[src/rtl/modbus_uart_rx_pkg.sv]
// ----------------------------------------------------------------------------
// modbus_uart_pkg
// Shared definitions for the Modbus RTU UART receive path:
//   - receiver FSM states
//   - PARITY parameter encodings
//   - 16x oversample sample/vote points
//   - helpers for the 3-sample majority vote and the parity check
// ----------------------------------------------------------------------------
package modbus_uart_pkg;

    typedef enum logic [2:0] {
        S_IDLE      = 3'd0,
        S_START     = 3'd1,
        S_DATA      = 3'd2,
        S_PARITY    = 3'd3,
        S_STOP      = 3'd4,
        S_WAIT_HIGH = 3'd5
    } rx_state_e;

    localparam int PAR_NONE = 0;
    localparam int PAR_ODD  = 1;
    localparam int PAR_EVEN = 2;

    // Sample points inside a 16-tick bit; the vote is taken on the last one.
    localparam logic [3:0] SC_SAMPLE_1 = 4'd7;
    localparam logic [3:0] SC_SAMPLE_2 = 4'd8;
    localparam logic [3:0] SC_VOTE     = 4'd9;

    function automatic logic maj3(input logic a, input logic b, input logic c);
        return (a & b) | (a & c) | (b & c);
    endfunction

    // 1 when the received parity bit disagrees with the data under the
    // selected rule (odd=1 flips the expected value).
    function automatic logic parity_err(input logic pbit, input logic [7:0] data,
                                        input logic odd);
        return pbit ^ (^data) ^ odd;
    endfunction

endpackage

[src/rtl/modbus_uart_rx_if.sv]
// ----------------------------------------------------------------------------
// modbus_uart_rx_if
// Received byte stream from the UART receiver to modbus_endpoint.
//   dout  : received byte, held until the next ready
//   ready : one-clk strobe, dout/rxerr valid
//   rxerr : parity or framing error, only ever high together with ready
// master = receiver (drives), slave = endpoint (consumes).
// ----------------------------------------------------------------------------
interface modbus_uart_rx_if;
    logic [7:0] dout;
    logic       ready;
    logic       rxerr;

    modport master (output dout, output ready, output rxerr);
    modport slave  (input  dout, input  ready, input  rxerr);
endinterface

[src/rtl/modbus_uart_rx_baud_tick.sv]
// ----------------------------------------------------------------------------
// modbus_baud_tick
// Free-running divider producing a one-clk tick every CLK_DIV clocks.
//   clk   : system clock
//   reset : synchronous, active-high
//   clr   : synchronous restart of the divider phase (tick suppressed)
//   tick  : registered one-clk pulse in the last cycle of each period
// ----------------------------------------------------------------------------
module modbus_baud_tick #(
    parameter int CLK_DIV = 163
) (
    input  logic clk,
    input  logic reset,
    input  logic clr,
    output logic tick
);

    localparam logic [15:0] CNT_LAST = 16'(CLK_DIV - 1);
    // tick is registered, so it is set one count early to line up with CNT_LAST
    localparam logic [15:0] CNT_PRE  = 16'(CLK_DIV - 2);

    logic [15:0] cnt_q, cnt_d;
    logic        tick_q, tick_d;

    // Next divider count and tick
    always_comb begin
        cnt_d  = cnt_q;
        tick_d = 1'b0;
        if (clr) begin
            cnt_d  = 16'd0;
            tick_d = 1'b0;
        end else begin
            if (cnt_q == CNT_LAST) begin
                cnt_d = 16'd0;
            end else begin
                cnt_d = cnt_q + 16'd1;
            end
            tick_d = (cnt_q == CNT_PRE);
        end
    end

    // Divider state register
    always_ff @(posedge clk) begin
        if (reset) begin
            cnt_q  <= 16'd0;
            tick_q <= 1'b0;
        end else begin
            cnt_q  <= cnt_d;
            tick_q <= tick_d;
        end
    end

    assign tick = tick_q;

endmodule

[src/rtl/modbus_uart_rx.sv]
// ----------------------------------------------------------------------------
// modbus_uart_rx
// RS-485 serial receiver: 1 start, 8 data LSB-first, optional parity, 1 or 2
// stop bits. 16x oversampling, majority vote of samples 7/8/9 of every bit.
//   clk    : system clock
//   reset  : synchronous, active-high
//   rxd    : asynchronous serial line, idle high
//   rx_out : byte stream to modbus_endpoint (dout/ready/rxerr)
// ----------------------------------------------------------------------------
module modbus_uart_rx
    import modbus_uart_pkg::*;
#(
    parameter int CLK_DIV   = 163,
    parameter int PARITY    = 2,
    parameter int STOP_BITS = 1
) (
    input  logic               clk,
    input  logic               reset,
    input  logic               rxd,
    modbus_uart_rx_if.master   rx_out
);

    logic       sync1_q, rs_q, rs_prev_q;
    logic [1:0] settle_q;
    logic       tick_s, start_edge_s, vote_s, vote_tick_s;
    logic [3:0] sc_inc_s;

    rx_state_e  state_q, state_d;
    logic [3:0] sc_q, sc_d;
    logic [2:0] idx_q, idx_d;
    logic [7:0] data_q, data_d;
    logic       s7_q, s7_d, s8_q, s8_d;
    logic       perr_q, perr_d, ferr_q, ferr_d;
    logic       stop_idx_q, stop_idx_d;
    logic [7:0] dout_q, dout_d;
    logic       ready_q, ready_d, rxerr_q, rxerr_d;

    // Line synchronizer plus edge-history flop. The history flop is held low
    // until the synchronizer has flushed its reset value, so a line that is
    // low at reset release is never mistaken for a start edge.
    always_ff @(posedge clk) begin
        if (reset) begin
            sync1_q   <= 1'b1;
            rs_q      <= 1'b1;
            rs_prev_q <= 1'b0;
            settle_q  <= 2'd0;
        end else begin
            sync1_q <= rxd;
            rs_q    <= sync1_q;
            if (settle_q == 2'd2) begin
                rs_prev_q <= rs_q;
                settle_q  <= settle_q;
            end else begin
                rs_prev_q <= 1'b0;
                settle_q  <= settle_q + 2'd1;
            end
        end
    end

    assign start_edge_s = (state_q == S_IDLE) & rs_prev_q & ~rs_q;

    modbus_baud_tick #(.CLK_DIV(CLK_DIV)) u_baud_tick (
        .clk   (clk),
        .reset (reset),
        .clr   (start_edge_s),
        .tick  (tick_s)
    );

    assign sc_inc_s    = sc_q + 4'd1;
    assign vote_s      = maj3(s7_q, s8_q, rs_q);
    assign vote_tick_s = tick_s & (sc_inc_s == SC_VOTE);

    // Sample capture and receiver FSM next-state / output decode
    always_comb begin
        state_d    = state_q;
        sc_d       = sc_q;
        idx_d      = idx_q;
        data_d     = data_q;
        s7_d       = s7_q;
        s8_d       = s8_q;
        perr_d     = perr_q;
        ferr_d     = ferr_q;
        stop_idx_d = stop_idx_q;
        dout_d     = dout_q;
        ready_d    = 1'b0;
        rxerr_d    = 1'b0;

        if (tick_s) begin
            sc_d = sc_inc_s;
            if (sc_inc_s == SC_SAMPLE_1) begin
                s7_d = rs_q;
            end else if (sc_inc_s == SC_SAMPLE_2) begin
                s8_d = rs_q;
            end else begin
                s7_d = s7_q;
            end
        end else begin
            sc_d = sc_q;
        end

        case (state_q)
            S_IDLE: begin
                if (start_edge_s) begin
                    state_d    = S_START;
                    sc_d       = 4'd0;
                    idx_d      = 3'd0;
                    perr_d     = 1'b0;
                    ferr_d     = 1'b0;
                    stop_idx_d = 1'b0;
                end else begin
                    state_d = S_IDLE;
                end
            end
            S_START: begin
                if (vote_tick_s) begin
                    if (vote_s) begin
                        state_d = S_IDLE;       // false start, no strobe
                    end else begin
                        state_d = S_DATA;
                        idx_d   = 3'd0;
                    end
                end else begin
                    state_d = S_START;
                end
            end
            S_DATA: begin
                if (vote_tick_s) begin
                    data_d[idx_q] = vote_s;
                    idx_d         = idx_q + 3'd1;
                    if (idx_q == 3'd7) begin
                        state_d = (PARITY != PAR_NONE) ? S_PARITY : S_STOP;
                    end else begin
                        state_d = S_DATA;
                    end
                end else begin
                    state_d = S_DATA;
                end
            end
            S_PARITY: begin
                if (vote_tick_s) begin
                    perr_d  = parity_err(vote_s, data_q, (PARITY == PAR_ODD));
                    state_d = S_STOP;
                end else begin
                    state_d = S_PARITY;
                end
            end
            S_STOP: begin
                if (vote_tick_s) begin
                    ferr_d = ferr_q | ~vote_s;
                    if ((STOP_BITS == 2) && !stop_idx_q) begin
                        stop_idx_d = 1'b1;
                        state_d    = S_STOP;
                    end else begin
                        ready_d = 1'b1;
                        dout_d  = data_q;
                        rxerr_d = perr_q | ferr_q | ~vote_s;
                        // A low final stop vote means break/garbage: wait for
                        // the line to recover before arming for a new start.
                        state_d = vote_s ? S_IDLE : S_WAIT_HIGH;
                    end
                end else begin
                    state_d = S_STOP;
                end
            end
            S_WAIT_HIGH: begin
                if (rs_q) begin
                    state_d = S_IDLE;
                end else begin
                    state_d = S_WAIT_HIGH;
                end
            end
            default: begin
                state_d = S_IDLE;
            end
        endcase
    end

    // Receiver state and output registers
    always_ff @(posedge clk) begin
        if (reset) begin
            state_q    <= S_IDLE;
            sc_q       <= 4'd0;
            idx_q      <= 3'd0;
            data_q     <= 8'h00;
            s7_q       <= 1'b1;
            s8_q       <= 1'b1;
            perr_q     <= 1'b0;
            ferr_q     <= 1'b0;
            stop_idx_q <= 1'b0;
            dout_q     <= 8'h00;
            ready_q    <= 1'b0;
            rxerr_q    <= 1'b0;
        end else begin
            state_q    <= state_d;
            sc_q       <= sc_d;
            idx_q      <= idx_d;
            data_q     <= data_d;
            s7_q       <= s7_d;
            s8_q       <= s8_d;
            perr_q     <= perr_d;
            ferr_q     <= ferr_d;
            stop_idx_q <= stop_idx_d;
            dout_q     <= dout_d;
            ready_q    <= ready_d;
            rxerr_q    <= rxerr_d;
        end
    end

    assign rx_out.dout  = dout_q;
    assign rx_out.ready = ready_q;
    assign rx_out.rxerr = rxerr_q;

endmodule

[src/flat_wrapper.sv]
// flat-port wrapper written by rule: the top's interface ports become plain ports
module modbus_uart_rx_flat import modbus_uart_pkg::*;
#(
    parameter int CLK_DIV   = 163,
    parameter int PARITY    = 2,
    parameter int STOP_BITS = 1
)
  (clk, reset, rxd, rx_out_dout, rx_out_ready, rx_out_rxerr);
  modbus_uart_rx_if rx_out_i ();
  input  logic clk;
  input  logic reset;
  input  logic rxd;
  output wire logic [$bits(rx_out_i.dout)-1:0] rx_out_dout;
  output wire logic [$bits(rx_out_i.ready)-1:0] rx_out_ready;
  output wire logic [$bits(rx_out_i.rxerr)-1:0] rx_out_rxerr;
  assign rx_out_dout = rx_out_i.dout;
  assign rx_out_ready = rx_out_i.ready;
  assign rx_out_rxerr = rx_out_i.rxerr;
  modbus_uart_rx #(.CLK_DIV(CLK_DIV), .PARITY(PARITY), .STOP_BITS(STOP_BITS)) u_core (.clk(clk), .reset(reset), .rxd(rxd), .rx_out(rx_out_i));
endmodule
[config.mk]
export PLATFORM = ihp-sg13g2
export DESIGN_NAME = modbus_uart_rx_flat
export DESIGN_NICKNAME = d
export VERILOG_FILES = /design/src/rtl/modbus_uart_rx_pkg.sv /design/src/rtl/modbus_uart_rx_if.sv /design/src/rtl/modbus_uart_rx_baud_tick.sv /design/src/rtl/modbus_uart_rx.sv /design/src/flat_wrapper.sv
export SDC_FILE = /design/constraint.sdc
export NUM_CORES = 1
export LEC_CHECK = 0
export ABC_AREA = 1
export BUFFER_PORTS_ARGS = -buffer_cell sg13g2_buf_4
export CORE_MARGIN = 20
export CORE_UTILIZATION = 30
export DETAILED_ROUTE_END_ITERATION = 10
export PLACE_DENSITY = 0.43
export SYNTH_ARGS = -nofsm -noshare
export SYNTH_HDL_FRONTEND = slang
export SYNTH_SLANG_ARGS = --single-unit
[constraint.sdc]
create_clock -name clk -period 3.5 [get_ports clk]
set_input_delay 0.7 -clock clk [delete_from_list [all_inputs] [get_ports clk]]
set_output_delay 0.7 -clock clk [all_outputs]
set_load 0.05 [all_outputs]
Word-level counts from Yosys, hierarchy flattened
Index checks and enable logic that the tools add are counted.
- bits in latches: 0
- output and inout port bits: 10
- flip-flop bits (word level): 54
- memories: 0
- bits in read-only memories: 0
- input bits: 3
- memory bits (writable): 0
- logic and storage cells: 104
- order comparisons: 2
- bitwise operators: 18
- mux-type cells: 27
- reductions and logical operators: 18
- $mul: 0
- divide/modulo/power cells: 0
- equal/unequal tests: 18
- add/sub/neg operators: 4
- shifts and indexed selects: 0
- operators by type and width (cell ; count):
    $eq 16x8->1 const B ; 2
    $mux 3 ; 8
    $pmux 3 s6 ; 1
    $add 16x1->16 const B ; 1
    $mux 4 ; 3
    $ne 2x1->1 const B ; 5
    $eq 3x3->1 const B ; 3
    $pmux 3 s3 ; 1
    $reduce_and 3->1 ; 3
    $bwmux 8 ; 1
    $eq 4x4->1 const B ; 2
    $mux 1 ; 8
    $reduce_xor 8->1 ; 1
    $and 1x1->1 ; 6
    $eq 3x2->1 const B ; 2
    $not 1->1 ; 6
    $reduce_and 2->1 ; 3
    $reduce_or 2->1 ; 3
    $reduce_or 3->1 ; 2
    $or 1x1->1 ; 5
    $reduce_and 5->1 ; 1
    $add 4x1->4 const B ; 1
    $eq 4x3->1 const B ; 1
    $lt 3x4->1 const B ; 1
    other kinds (14) ; 17

Depth between registers and ports, before layout
Gate-level depths: netlist of run 1.
- depth after elaboration: 7
- gate-level depth with buffers: 10
- gate-level depth less buffers: 10

Hierarchy
Synthesis of run 1 repeated with hierarchy kept, for this count alone.
- cell total of the unflattened synthesis: 304
- area total of the unflattened synthesis: 4828.1 µm²
- modules (own cells, without submodules) (module ; seq. area each (µm²) ; cells an instance ; area an instance (µm²) ; times used):
    modbus_uart_rx ; 1812.6 ; 210 ; 3360.2 ; 1
    modbus_baud_tick ; 832.8 ; 94 ; 1467.8 ; 1

Worst setup path before layout of run 1
No wires, ideal clock.
- path type: input port to flip-flop
- start: input reset
- end: register u_core.u_baud_tick.cnt_q[2]
- cell stages on the path: 6
- path buffers: 1
- library setup time: 0.132 ns
- data arrival time: 1.245 ns
- path slack: 2.123 ns
- data required time: 3.368 ns
- cell sequence: nor2_1 -> inv_1 -> a21oi_1 -> inv_1 -> buf_1 -> nor3_1
- longest elaborated chain between the ends: 1
- RTL lines (item ; line ; text):
    start: declaration ; flat_wrapper.sv:11 ; input logic reset;
    $reduce_or 3->1 (no source line) ; n/a ;
    end signal: assignment ; modbus_uart_rx_baud_tick.sv:48 ; cnt_q <= cnt_d;
    end: declaration ; modbus_uart_rx_baud_tick.sv:22 ; logic [15:0] cnt_q, cnt_d;
Every way passes these cells.
A chain may end at the register's enable or synchronous reset.

Worst setup path in the final report of run 1
- start: register u_core.sc_q[0]
- end: register u_core.dout_q[2], in the netlist u_core.rx_out.dout[2]
- longest elaborated chain between the ends: 4
- RTL lines (item ; line ; text):
    start: declaration ; modbus_uart_rx.sv:29 ; logic [3:0] sc_q, sc_d;
    start signal: assignment ; modbus_uart_rx.sv:182 ; sc_q <= 4'd0;
    start signal: assignment ; modbus_uart_rx.sv:195 ; sc_q <= sc_d;
    $add 4x1->4 ; modbus_uart_rx.sv:69 ; assign sc_inc_s = sc_q + 4'd1;
    $eq 4x4->1 ; modbus_uart_rx.sv:71 ; assign vote_tick_s = tick_s & (sc_inc_s == SC_VOTE);
    $and 1x1->1 ; modbus_uart_rx.sv:71 ;
    $reduce_and 2->1 (no source line) ; n/a ;
    end signal: assignment ; modbus_uart_rx.sv:203 ; dout_q <= dout_d;
    end: declaration ; modbus_uart_rx.sv:35 ; logic [7:0] dout_q, dout_d;
Every way passes these cells.

==> run_results.csv, run 1 <==
group,metric,value,unit
power,irDropWorstVdd,2180,µV
place,numPortBuffers,12,
clocking,cts_sinks,54,
layout,area_delta_synth_final,15.4,%
sta,rsz0062_at_grt,"no",
sta,min_period,1.63,ns
clocking,cts.path.max_buffers,2,
synthesis,synth_area,4680,µm²
global_routing,grt_max_degree,9,
synthesis,ys_seq_area_share,56.5,%
routing,firstDrtPassIters,4,
min_path,hold_path_end,"u_core.rs_q",
layout,drive_gt1_share,8.22,%
min_path,min_from,"u_core.sync1_q",
global_routing,grt_usage,3.85,%
min_path,hold_depth,1,
worst_setup_path,cp.arrival,1.74,ns
place,dp_hpwl,5.16,mm
routing,drtAntennaViolNets,0,
place,place_area,5260,µm²
routing,drc,0,
floorplanning,taps,0,
floorplanning,die_width,165,µm
worst_setup_path,critPathRequiredTime,3.61,ns
global_routing,overflow,0,
worst_setup_path,endpoint_kind,"flip-flop",
min_path,hp-class,"flip-flop to flip-flop",
worst_setup_path,start_kind,"flip-flop",
sta,hold_slack,0.267,ns
global_routing,grt_pass1_vias,2124,
clocking,cts_resized,0,
routing,dr.first_iter.drc_count,75,
worst_setup_path,rr_worst_depth,8,
sta,finalHoldViolCount,0,
sta,worstMarginPinSlew,0.376,ns
global_routing,antenna_found_initial,0,
layout,antenna_cells,0,
synthesis,syn_area_per_cell,15.7,µm²
worst_setup_path,worstSetupPathType,"flip-flop to flip-flop",
floorplanning,fp.dieH,165,µm
sta,finalMaxSlewViolations,0,
synthesis,synthCells,298,
job,max_cap_violations,0,
layout,finalInstanceArea,5400,µm²
sta,maxSlewHeadroom,85.0,%
routing,routed_wl,6.77,mm
clocking,h-tree-depth,3,
sta,skew,0.00332,ns
worst_setup_path,worst-path-max-fanout,8,
worst_setup_path,timing.rr.start,"u_core.sc_q[0]",
floorplanning,core-area,15000,µm²
outcome,outcome,"completed",
sta,fin_setup_tns,0,ns
synthesis,synthDistinctLibCells,26,
clocking,cts_buffers,9,
layout,layout.nets,380,
synthesis,synthFlopType,"dfrbpq_1",
clocking,clkLatencyLatePin,0.23,ns
sta,drv_fanout,0,
worst_setup_path,worstReg2RegEnd,"u_core.rx_out.dout[2]",
clocking,cts_root_buffer,"buf_4",
sta,fin_crit_sh,46.6,%
global_routing,grt_pass1_wl,11.8,mm
floorplanning,start_util,31.1,%
synthesis,ys_ff_latch,54,
clocking,post-cts-setup-buffers,0,
place,routabilityCongestion,0.476,
clocking,clk_pin_slew,0.05,ns
routing,wl_per_cell,17.9,µm
routing,vias,1959,
floorplanning,dieArea,27200,µm²
worst_setup_path,rrSetupSlack,1.87,ns
clocking,cts_tree,"done",
sta,finalSetupViolations,0,
layout,mostFrequentLayoutCells,"inv_1, dfrbpq_1, tiehi",
power,p_leak,612,nW
sta,max_freq,613,MHz
floorplanning,rows,32,
routing,via_per_inst,5.20,
clocking,cts_hold_buffers,0,
power,p_per_area,202,nW/µm²
floorplanning,ios,13,
synthesis,yosys_warnings,1,
## power breakdown
part | total [W] | internal (W) | switching, W
Combinational | 0.0000229 | 0.00000606 | 0.0000169
Clock | 0.000230 | 0.0000967 | 0.000133
Sequential | 0.000836 | 0.000833 | 0.00000309
Total | 0.00109 | 0.000936 | 0.000153
## synth_stat cells, types with 2 or more instances
master	instances	share of area, %
a21oi_1	30	5.8
a22oi_1	3	0.70
buf_1	4	0.62
dfrbpq_1	54	57
inv_1	52	6.0
nand2_1	16	2.5
nand2_2	2	0.47
nand2b_1	7	1.4
nand3_1	11	2.1
nand4_1	3	0.70
nor2_1	38	5.9
nor3_1	32	6.2
nor3_2	3	1.0
nor4_1	3	0.70
o21ai_1	22	4.3
xnor2_1	8	2.5
## cell families after synthesis
family                    Yosys count  share of synthesized area [%]
and+or+nand+nor                   121                           22.7
AOI/OAI and AO/OA                  55                           10.8
xor gates and xnor gates            9                           2.79
other                               1                          0.155
buffers and inverters              58                           7.02
DFF                                54                           56.5
## flip-flops by register name, indices dropped and copies added (netlist names), 2 cells and up
name and count:
u_core.settle_q 2, u_core.rx_out.dout 8, u_core.u_baud_tick.cnt_q 16, u_core.data_q 8
u_core.idx_q 3, u_core.state_q 3, u_core.sc_q 4
## metrics by stage
| stage | util (%) | std cells | setup WS, ns | power [W] |
|---|---|---|---|---|
| 2_1_floorplan | - | 351 | 2.12 | 0.000865 |
| 3_3_place_gp | 35.0 | 366 | 1.84 | 0.000872 |
| 3_5_place_dp | 35.0 | 366 | 1.81 | 0.000872 |
| 4_1_cts | 35.9 | 377 | 1.84 | 0.00111 |
| 5_1_grt | 35.9 | 377 | 1.67 | 0.00113 |
| 6_report | 35.9 | 377 | 1.87 | 0.00109 |
## worst max path at each step
| stage | from | to | slack (ns) |
|---|---|---|---|
| finish | u_core.sc_q[0] | u_core.rx_out.dout[2] | 1.87 |
| global route | u_core.sc_q[0] | u_core.rx_out.dout[6] | 1.67 |
| CTS | u_core.sc_q[0] | u_core.rx_out.dout[4] | 1.84 |
| detailed placement | reset | u_core.u_baud_tick.cnt_q[11] | 1.81 |
| global placement | reset | u_core.u_baud_tick.cnt_q[12] | 1.84 |
| floorplan | reset | u_core.u_baud_tick.cnt_q[2] | 2.12 |
## worst max-delay path: stages (launching register included)
cell      delay [ns]
dfrbpq_1        0.20
nand2b_1        0.13
nor4_2          0.32
inv_1           0.18
nor2_2          0.13
buf_1           0.19
buf_1           0.20
o21ai_1         0.09
a21oi_1         0.07
## routing by layer
metal,global-route usage [%],vias up,wire (µm)
Metal1,-,1128,-
Metal2,8.75,819,3270
Metal3,6.82,12,3410
Metal4,0,0,84
Metal5,0,-,0
## layout make-up
class                   instances  area, µm²
inverters                      53        290
repair buffers                 20        232
multi-input cells             185       1700
clock buffers                   9        131
tie cells                      54        392
clock inverters                 2       10.9
flip-flops and latches         54       2650
fillers                      1009       9640
No activity file was read; power rests on OpenSTA's default activity.
==> run 2: changes to the inputs <==
==> constraint.sdc (replaced) <==
create_clock -name clk -period 1.5 [get_ports clk]
set_input_delay 0.3 -clock clk [delete_from_list [all_inputs] [get_ports clk]]
set_output_delay 0.3 -clock clk [all_outputs]
set_load 0.05 [all_outputs]
==> run 2 against run 1 <==
  * Routed wire length is 4.5% higher
  * Fmax increased by 13%
  * Core utilization is 1.2 points higher
  * Power up 130%
  * Die area stayed put
  * Sequential cell count unchanged
  * Cell area rose by 3.2%
  * First-iteration DRC count down 11%
  * Global-route usage up 0.070 points
  * Cell count up 4.8%
==> run_results.csv, run 2 (synthesis results as in run 1) <==
group,metric,value,unit
global_routing,antenna_found_initial,0,
floorplanning,rows,32,
place,dp_hpwl,5.29,mm
place,post-place-ws,0.0913,ns
sta,maxSlewHeadroom,90.9,%
sta,rsz0062_at_grt,"yes",
worst_setup_path,critPathRequiredTime,1.62,ns
layout,area_delta_synth_final,19.1,%
routing,firstDrtPassIters,4,
power,irDropWorstVdd,3880,µV
routing,wl_per_cell,17.9,µm
clocking,cts_hold_buffers,0,
sta,finalSetupViolations,0,
floorplanning,taps,0,
sta,skew,0.00634,ns
clocking,cts_buffers,9,
place,numPortBuffers,12,
floorplanning,fp.dieH,165,µm
clocking,cts.path.max_buffers,2,
clocking,clkLatencyLatePin,0.24,ns
routing,dr.first_iter.drc_count,67,
layout,finish.utilization,37.1,%
worst_setup_path,crit_start,"u_core.u_baud_tick.cnt_q[1]",
global_routing,grt_usage,3.92,%
routing,drtAntennaViolNets,0,
worst_setup_path,cp.arrival,1.56,ns
clocking,clk_pin_slew,0.05,ns
global_routing,grt_pass1_vias,2104,
sta,max_freq,691,MHz
sta,worstMarginPinSlew,0.228,ns
routing,via_per_inst,5.07,
worst_setup_path,endpoint_kind,"flip-flop",
sta,finalHoldViolCount,0,
routing,vias,2003,
floorplanning,ios,13,
power,p_leak,601,nW
layout,largest_register_ffs,16,
worst_setup_path,worst-path-max-fanout,4,
clocking,cts_tree,"done",
power,p_total,0.00255,W
min_path,min_from,"reset",
sta,fin_setup_tns,0,ns
power,p_per_area,458,nW/µm²
layout,layout.nets,398,
clocking,h-tree-depth,3,
global_routing,grt_max_degree,9,
min_path,hp-class,"primary input to flip-flop",
global_routing,grt_pass1_wl,12.0,mm
sta,drv_fanout,0,
outcome,outcome,"completed",
sta,fin_crit_sh,96.5,%
layout,top_register,"u_core.u_baud_tick.cnt_q",
routing,drc,0,
layout,drive_gt1_share,9.62,%
place,routabilityCongestion,0.472,
floorplanning,core-area,15000,µm²
job,max_cap_violations,0,
worst_setup_path,start_kind,"flip-flop",
clocking,cts_sinks,54,
global_routing,overflow,0,
floorplanning,start_util,31.1,%
routing,routed_wl,7.07,mm
clocking,cts_root_buffer,"buf_4",
worst_setup_path,worstSetupPathType,"flip-flop to flip-flop",
floorplanning,dieArea,27200,µm²
sta,hold_slack,0.217,ns
sta,finalMaxSlewViolations,0,
sta,layout_setup_ws,0.0529,ns
sta,min_period,1.45,ns
layout,mostFrequentLayoutCells,"inv_1, tiehi, dfrbpq_1",
floorplanning,die_width,165,µm
worst_setup_path,timing.rr.start,"u_core.u_baud_tick.cnt_q[1]",
layout,antenna_cells,0,
-- run 2: what timing repair did --
action                                  CTS  global route
resized for setup                         0             4
setup buffers                             0             8
endpoints found under the setup margin    0             5
-- run 2: final timing paths --
check	slack, ns	endpoint	depth (start not counted)
min reg2reg	0.27	u_core.rs_q	1
max	0.05	u_core.u_baud_tick.cnt_q[15]	9
max reg2reg	0.05	u_core.u_baud_tick.cnt_q[15]	9
min	0.22	u_core.idx_q[2]	2
-- run 2: final cells by class --
type | instances | area [µm²]
flip-flops and latches | 54 | 2650
repair buffers | 38 | 399
inverters | 53 | 290
tie cells | 54 | 392
fillers | 1002 | 9460
clock inverters | 2 | 10.9
multi-input cells | 185 | 1700
clock buffers | 9 | 131
-- run 2: layer usage --
layer | global-route usage, % | up-vias | routed length, µm
Metal1 | - | 1159 | -
Metal2 | 9.01 | 834 | 3560
Metal3 | 6.88 | 10 | 3450
Metal4 | 0 | 0 | 57
Metal5 | 0 | - | 0
-- run 2: power by group --
group	internal, W	switching [W]
sequential	0.00195	0.00000738
clock	0.000226	0.000313
combinational	0.0000194	0.0000422
total	0.00219	0.000362
-- run 2: critical path: stages, from the launching register on --
cell	delay [ns]
dfrbpq_2	0.21
nand2_2	0.06
nor3_2	0.14
nand4_1	0.20
nor3_2	0.14
nand4_1	0.19
nor3_2	0.20
nand2_2	0.09
nand2b_2	0.03
nor2b_2	0.08
-- run 2: through the flow --
stage	cell area (µm²)	std cells
3_3_place_gp	5370	376
2_1_floorplan	5060	351
4_1_cts	5510	387
6_report	5570	395
3_5_place_dp	5370	376
5_1_grt	5570	395
==> run 3: changes to the inputs <==
--- a/config.mk
+++ b/config.mk
@@ -6,11 +6,12 @@
 export NUM_CORES = 1
 export LEC_CHECK = 0
 export ABC_AREA = 1
-export BUFFER_PORTS_ARGS = -buffer_cell sg13g2_buf_4
-export CORE_MARGIN = 20
+export CORE_ASPECT_RATIO = 1.75
+export CORE_MARGIN = 25
 export CORE_UTILIZATION = 30
 export DETAILED_ROUTE_END_ITERATION = 10
-export PLACE_DENSITY = 0.43
+export DONT_BUFFER_PORTS = 1
+export PLACE_DENSITY = 0.42
 export SYNTH_ARGS = -nofsm -noshare
 export SYNTH_HDL_FRONTEND = slang
 export SYNTH_SLANG_ARGS = --single-unit
==> run 3 against run 2 <==
  * Non-clock buffer count down 18
  * Register-to-register slack better by 0.09 ns
  * Core utilization shrank 1.5 points
  * Cell area is 3.1% lower
  * Die area grew 14%
  * Sequential cell count did not move
==> run_results.csv, run 3 (synthesis results as in run 1) <==
group,metric,value,unit
routing,wl_per_cell,20.4,µm
layout,final_cells,377,
floorplanning,fp.dieH,215,µm
layout,antenna_cells,0,
power,p_clk_share,28.4,%
floorplanning,die_width,144,µm
layout,finish.utilization,35.5,%
place,routabilityCongestion,0.455,
power,p_leak,619,nW
place,dp.cells,366,
routing,drtAntennaViolNets,0,
global_routing,grt_pass1_vias,1924,
worst_setup_path,cp.arrival,1.42,ns
routing,dr.first_iter.drc_count,117,
sta,drv_fanout,0,
clocking,cts_buffers,9,
routing,firstDrtPassIters,4,
place,numPortBuffers,0,
layout,layout.nets,380,
power,intPower,0.00241,W
clocking,clk_pin_slew,0.03,ns
layout,largest_register_ffs,16,
routing,routed_wl,7.68,mm
floorplanning,rows,43,
worst_setup_path,crit_start,"u_core.u_baud_tick.cnt_q[0]",
floorplanning,taps,0,
min_path,hp-class,"primary input to flip-flop",
worst_setup_path,worst-path-max-fanout,5,
power,irDropWorstVdd,3170,µV
sta,fin_setup_tns,0,ns
layout,drive_gt1_share,5.57,%
clocking,cts_sinks,54,
layout,mostFrequentLayoutCells,"inv_1, dfrbpq_1, tiehi",
min_path,min_from,"reset",
clocking,cts_resized,0,
layout,area_delta_synth_final,15.5,%
power,p_per_area,520,nW/µm²
sta,skew,0.00321,ns
clocking,clkLatencyLatePin,0.18,ns
floorplanning,start_util,30.8,%
routing,wl_metal3,2.58,mm
clocking,post-cts-setup-buffers,0,
sta,hold_slack,0.176,ns
sta,worstMarginPinSlew,0.251,ns
sta,fin_crit_sh,90.5,%
clocking,cts.path.max_buffers,2,
clocking,h-tree-depth,3,
worst_setup_path,timing.rr.start,"u_core.u_baud_tick.cnt_q[0]",
floorplanning,ios,13,
routing,vias,2017,
sta,min_period,1.36,ns
sta,max_freq,737,MHz
worst_setup_path,critPathRequiredTime,1.56,ns
global_routing,overflow,0,
worst_setup_path,worstSetupPathType,"flip-flop to flip-flop",
layout,top_register,"u_core.u_baud_tick.cnt_q",
floorplanning,dieArea,31100,µm²
worst_setup_path,endpoint_kind,"flip-flop",
power,p_seq_share,69.8,%
clocking,cts_root_buffer,"buf_8",
sta,finalSetupViolations,0,
routing,drc,0,
worst_setup_path,start_kind,"flip-flop",
global_routing,antenna_found_initial,0,
clocking,cts_tree,"done",
sta,maxSlewHeadroom,90.0,%
sta,finalMaxSlewViolations,0,
power,p_total,0.00281,W
clocking,cts_hold_buffers,0,
global_routing,grt_max_degree,12,
routing,wl_metal2,4.88,mm
routing,wl_metal4,222,µm
outcome,outcome,"completed",
floorplanning,core-area,15200,µm²
global_routing,grt_usage,3.59,%
sta,finalHoldViolCount,0,
job,max_cap_violations,0,
global_routing,grt_pass1_wl,12.2,mm
power,switching_share,14.1,%
routing,via_per_inst,5.35,
power,pwr-share-comb,1.8,%
sta,rsz0062_at_grt,"no",
place,dp_hpwl,6.02,mm
power,power.switching,0.000397,W
-- run 3: metrics by stage --
| stage | area [µm²] | worst slack [ns] |
|---|---|---|
| floorplan | 5060 | 0.187 |
| global placement | 5180 | 0.165 |
| detailed placement | 5180 | 0.144 |
| CTS | 5400 | 0.127 |
| global route | 5400 | 0.0135 |
| finish | 5400 | 0.143 |
-- run 3: layout make-up --
cell class,count,area (µm²)
Tie cell,54,392
Sequential cell,54,2650
Timing Repair Buffer,20,154
Fill cell,1023,9810
Clock buffer,9,212
Inverter,53,290
Multi-Input combinational cell,185,1700
Clock inverter,2,10.9
-- run 3: worst paths after layout --
check / to / slack (ns) / cells past startpoint
worst max-delay path: u_core.u_baud_tick.cnt_q[15] / 0.14 / 9
worst min-delay path: u_core.idx_q[2] / 0.18 / 1
worst max register to register: u_core.u_baud_tick.cnt_q[15] / 0.14 / 9
worst min register to register: u_core.rs_q / 0.26 / 1
-- run 3: power groups by stage --
stage	sequential [W]	combinational [W]	clock [W]
after global routing	0.00196	0.0000590	0.000875
after global placement	0.00198	0.0000500	0
after CTS	0.00196	0.0000496	0.000827
final	0.00196	0.0000504	0.000798
after floorplan	0.00198	0.0000404	0
after detailed placement	0.00198	0.0000495	0
-- run 3: worst max-delay path, stage by stage (launching register included) --
cell and delay (ns):
dfrbpq_1 0.22, nand2_2 0.07, nor3_2 0.12, nand4_1 0.18, nor3_2 0.13, nand4_1 0.15
nor3_2 0.16, nand2_2 0.08, nand2b_2 0.03, nor2b_2 0.09
-- run 3: metal layers --
layer | share of wire [%] | GRT usage (%) | up-vias
Metal5 | 0 | 0 | -
Metal4 | 2.9 | 0.0300 | 0
Metal3 | 34 | 4.27 | 35
Metal2 | 63 | 11.0 | 855
Metal1 | - | - | 1127
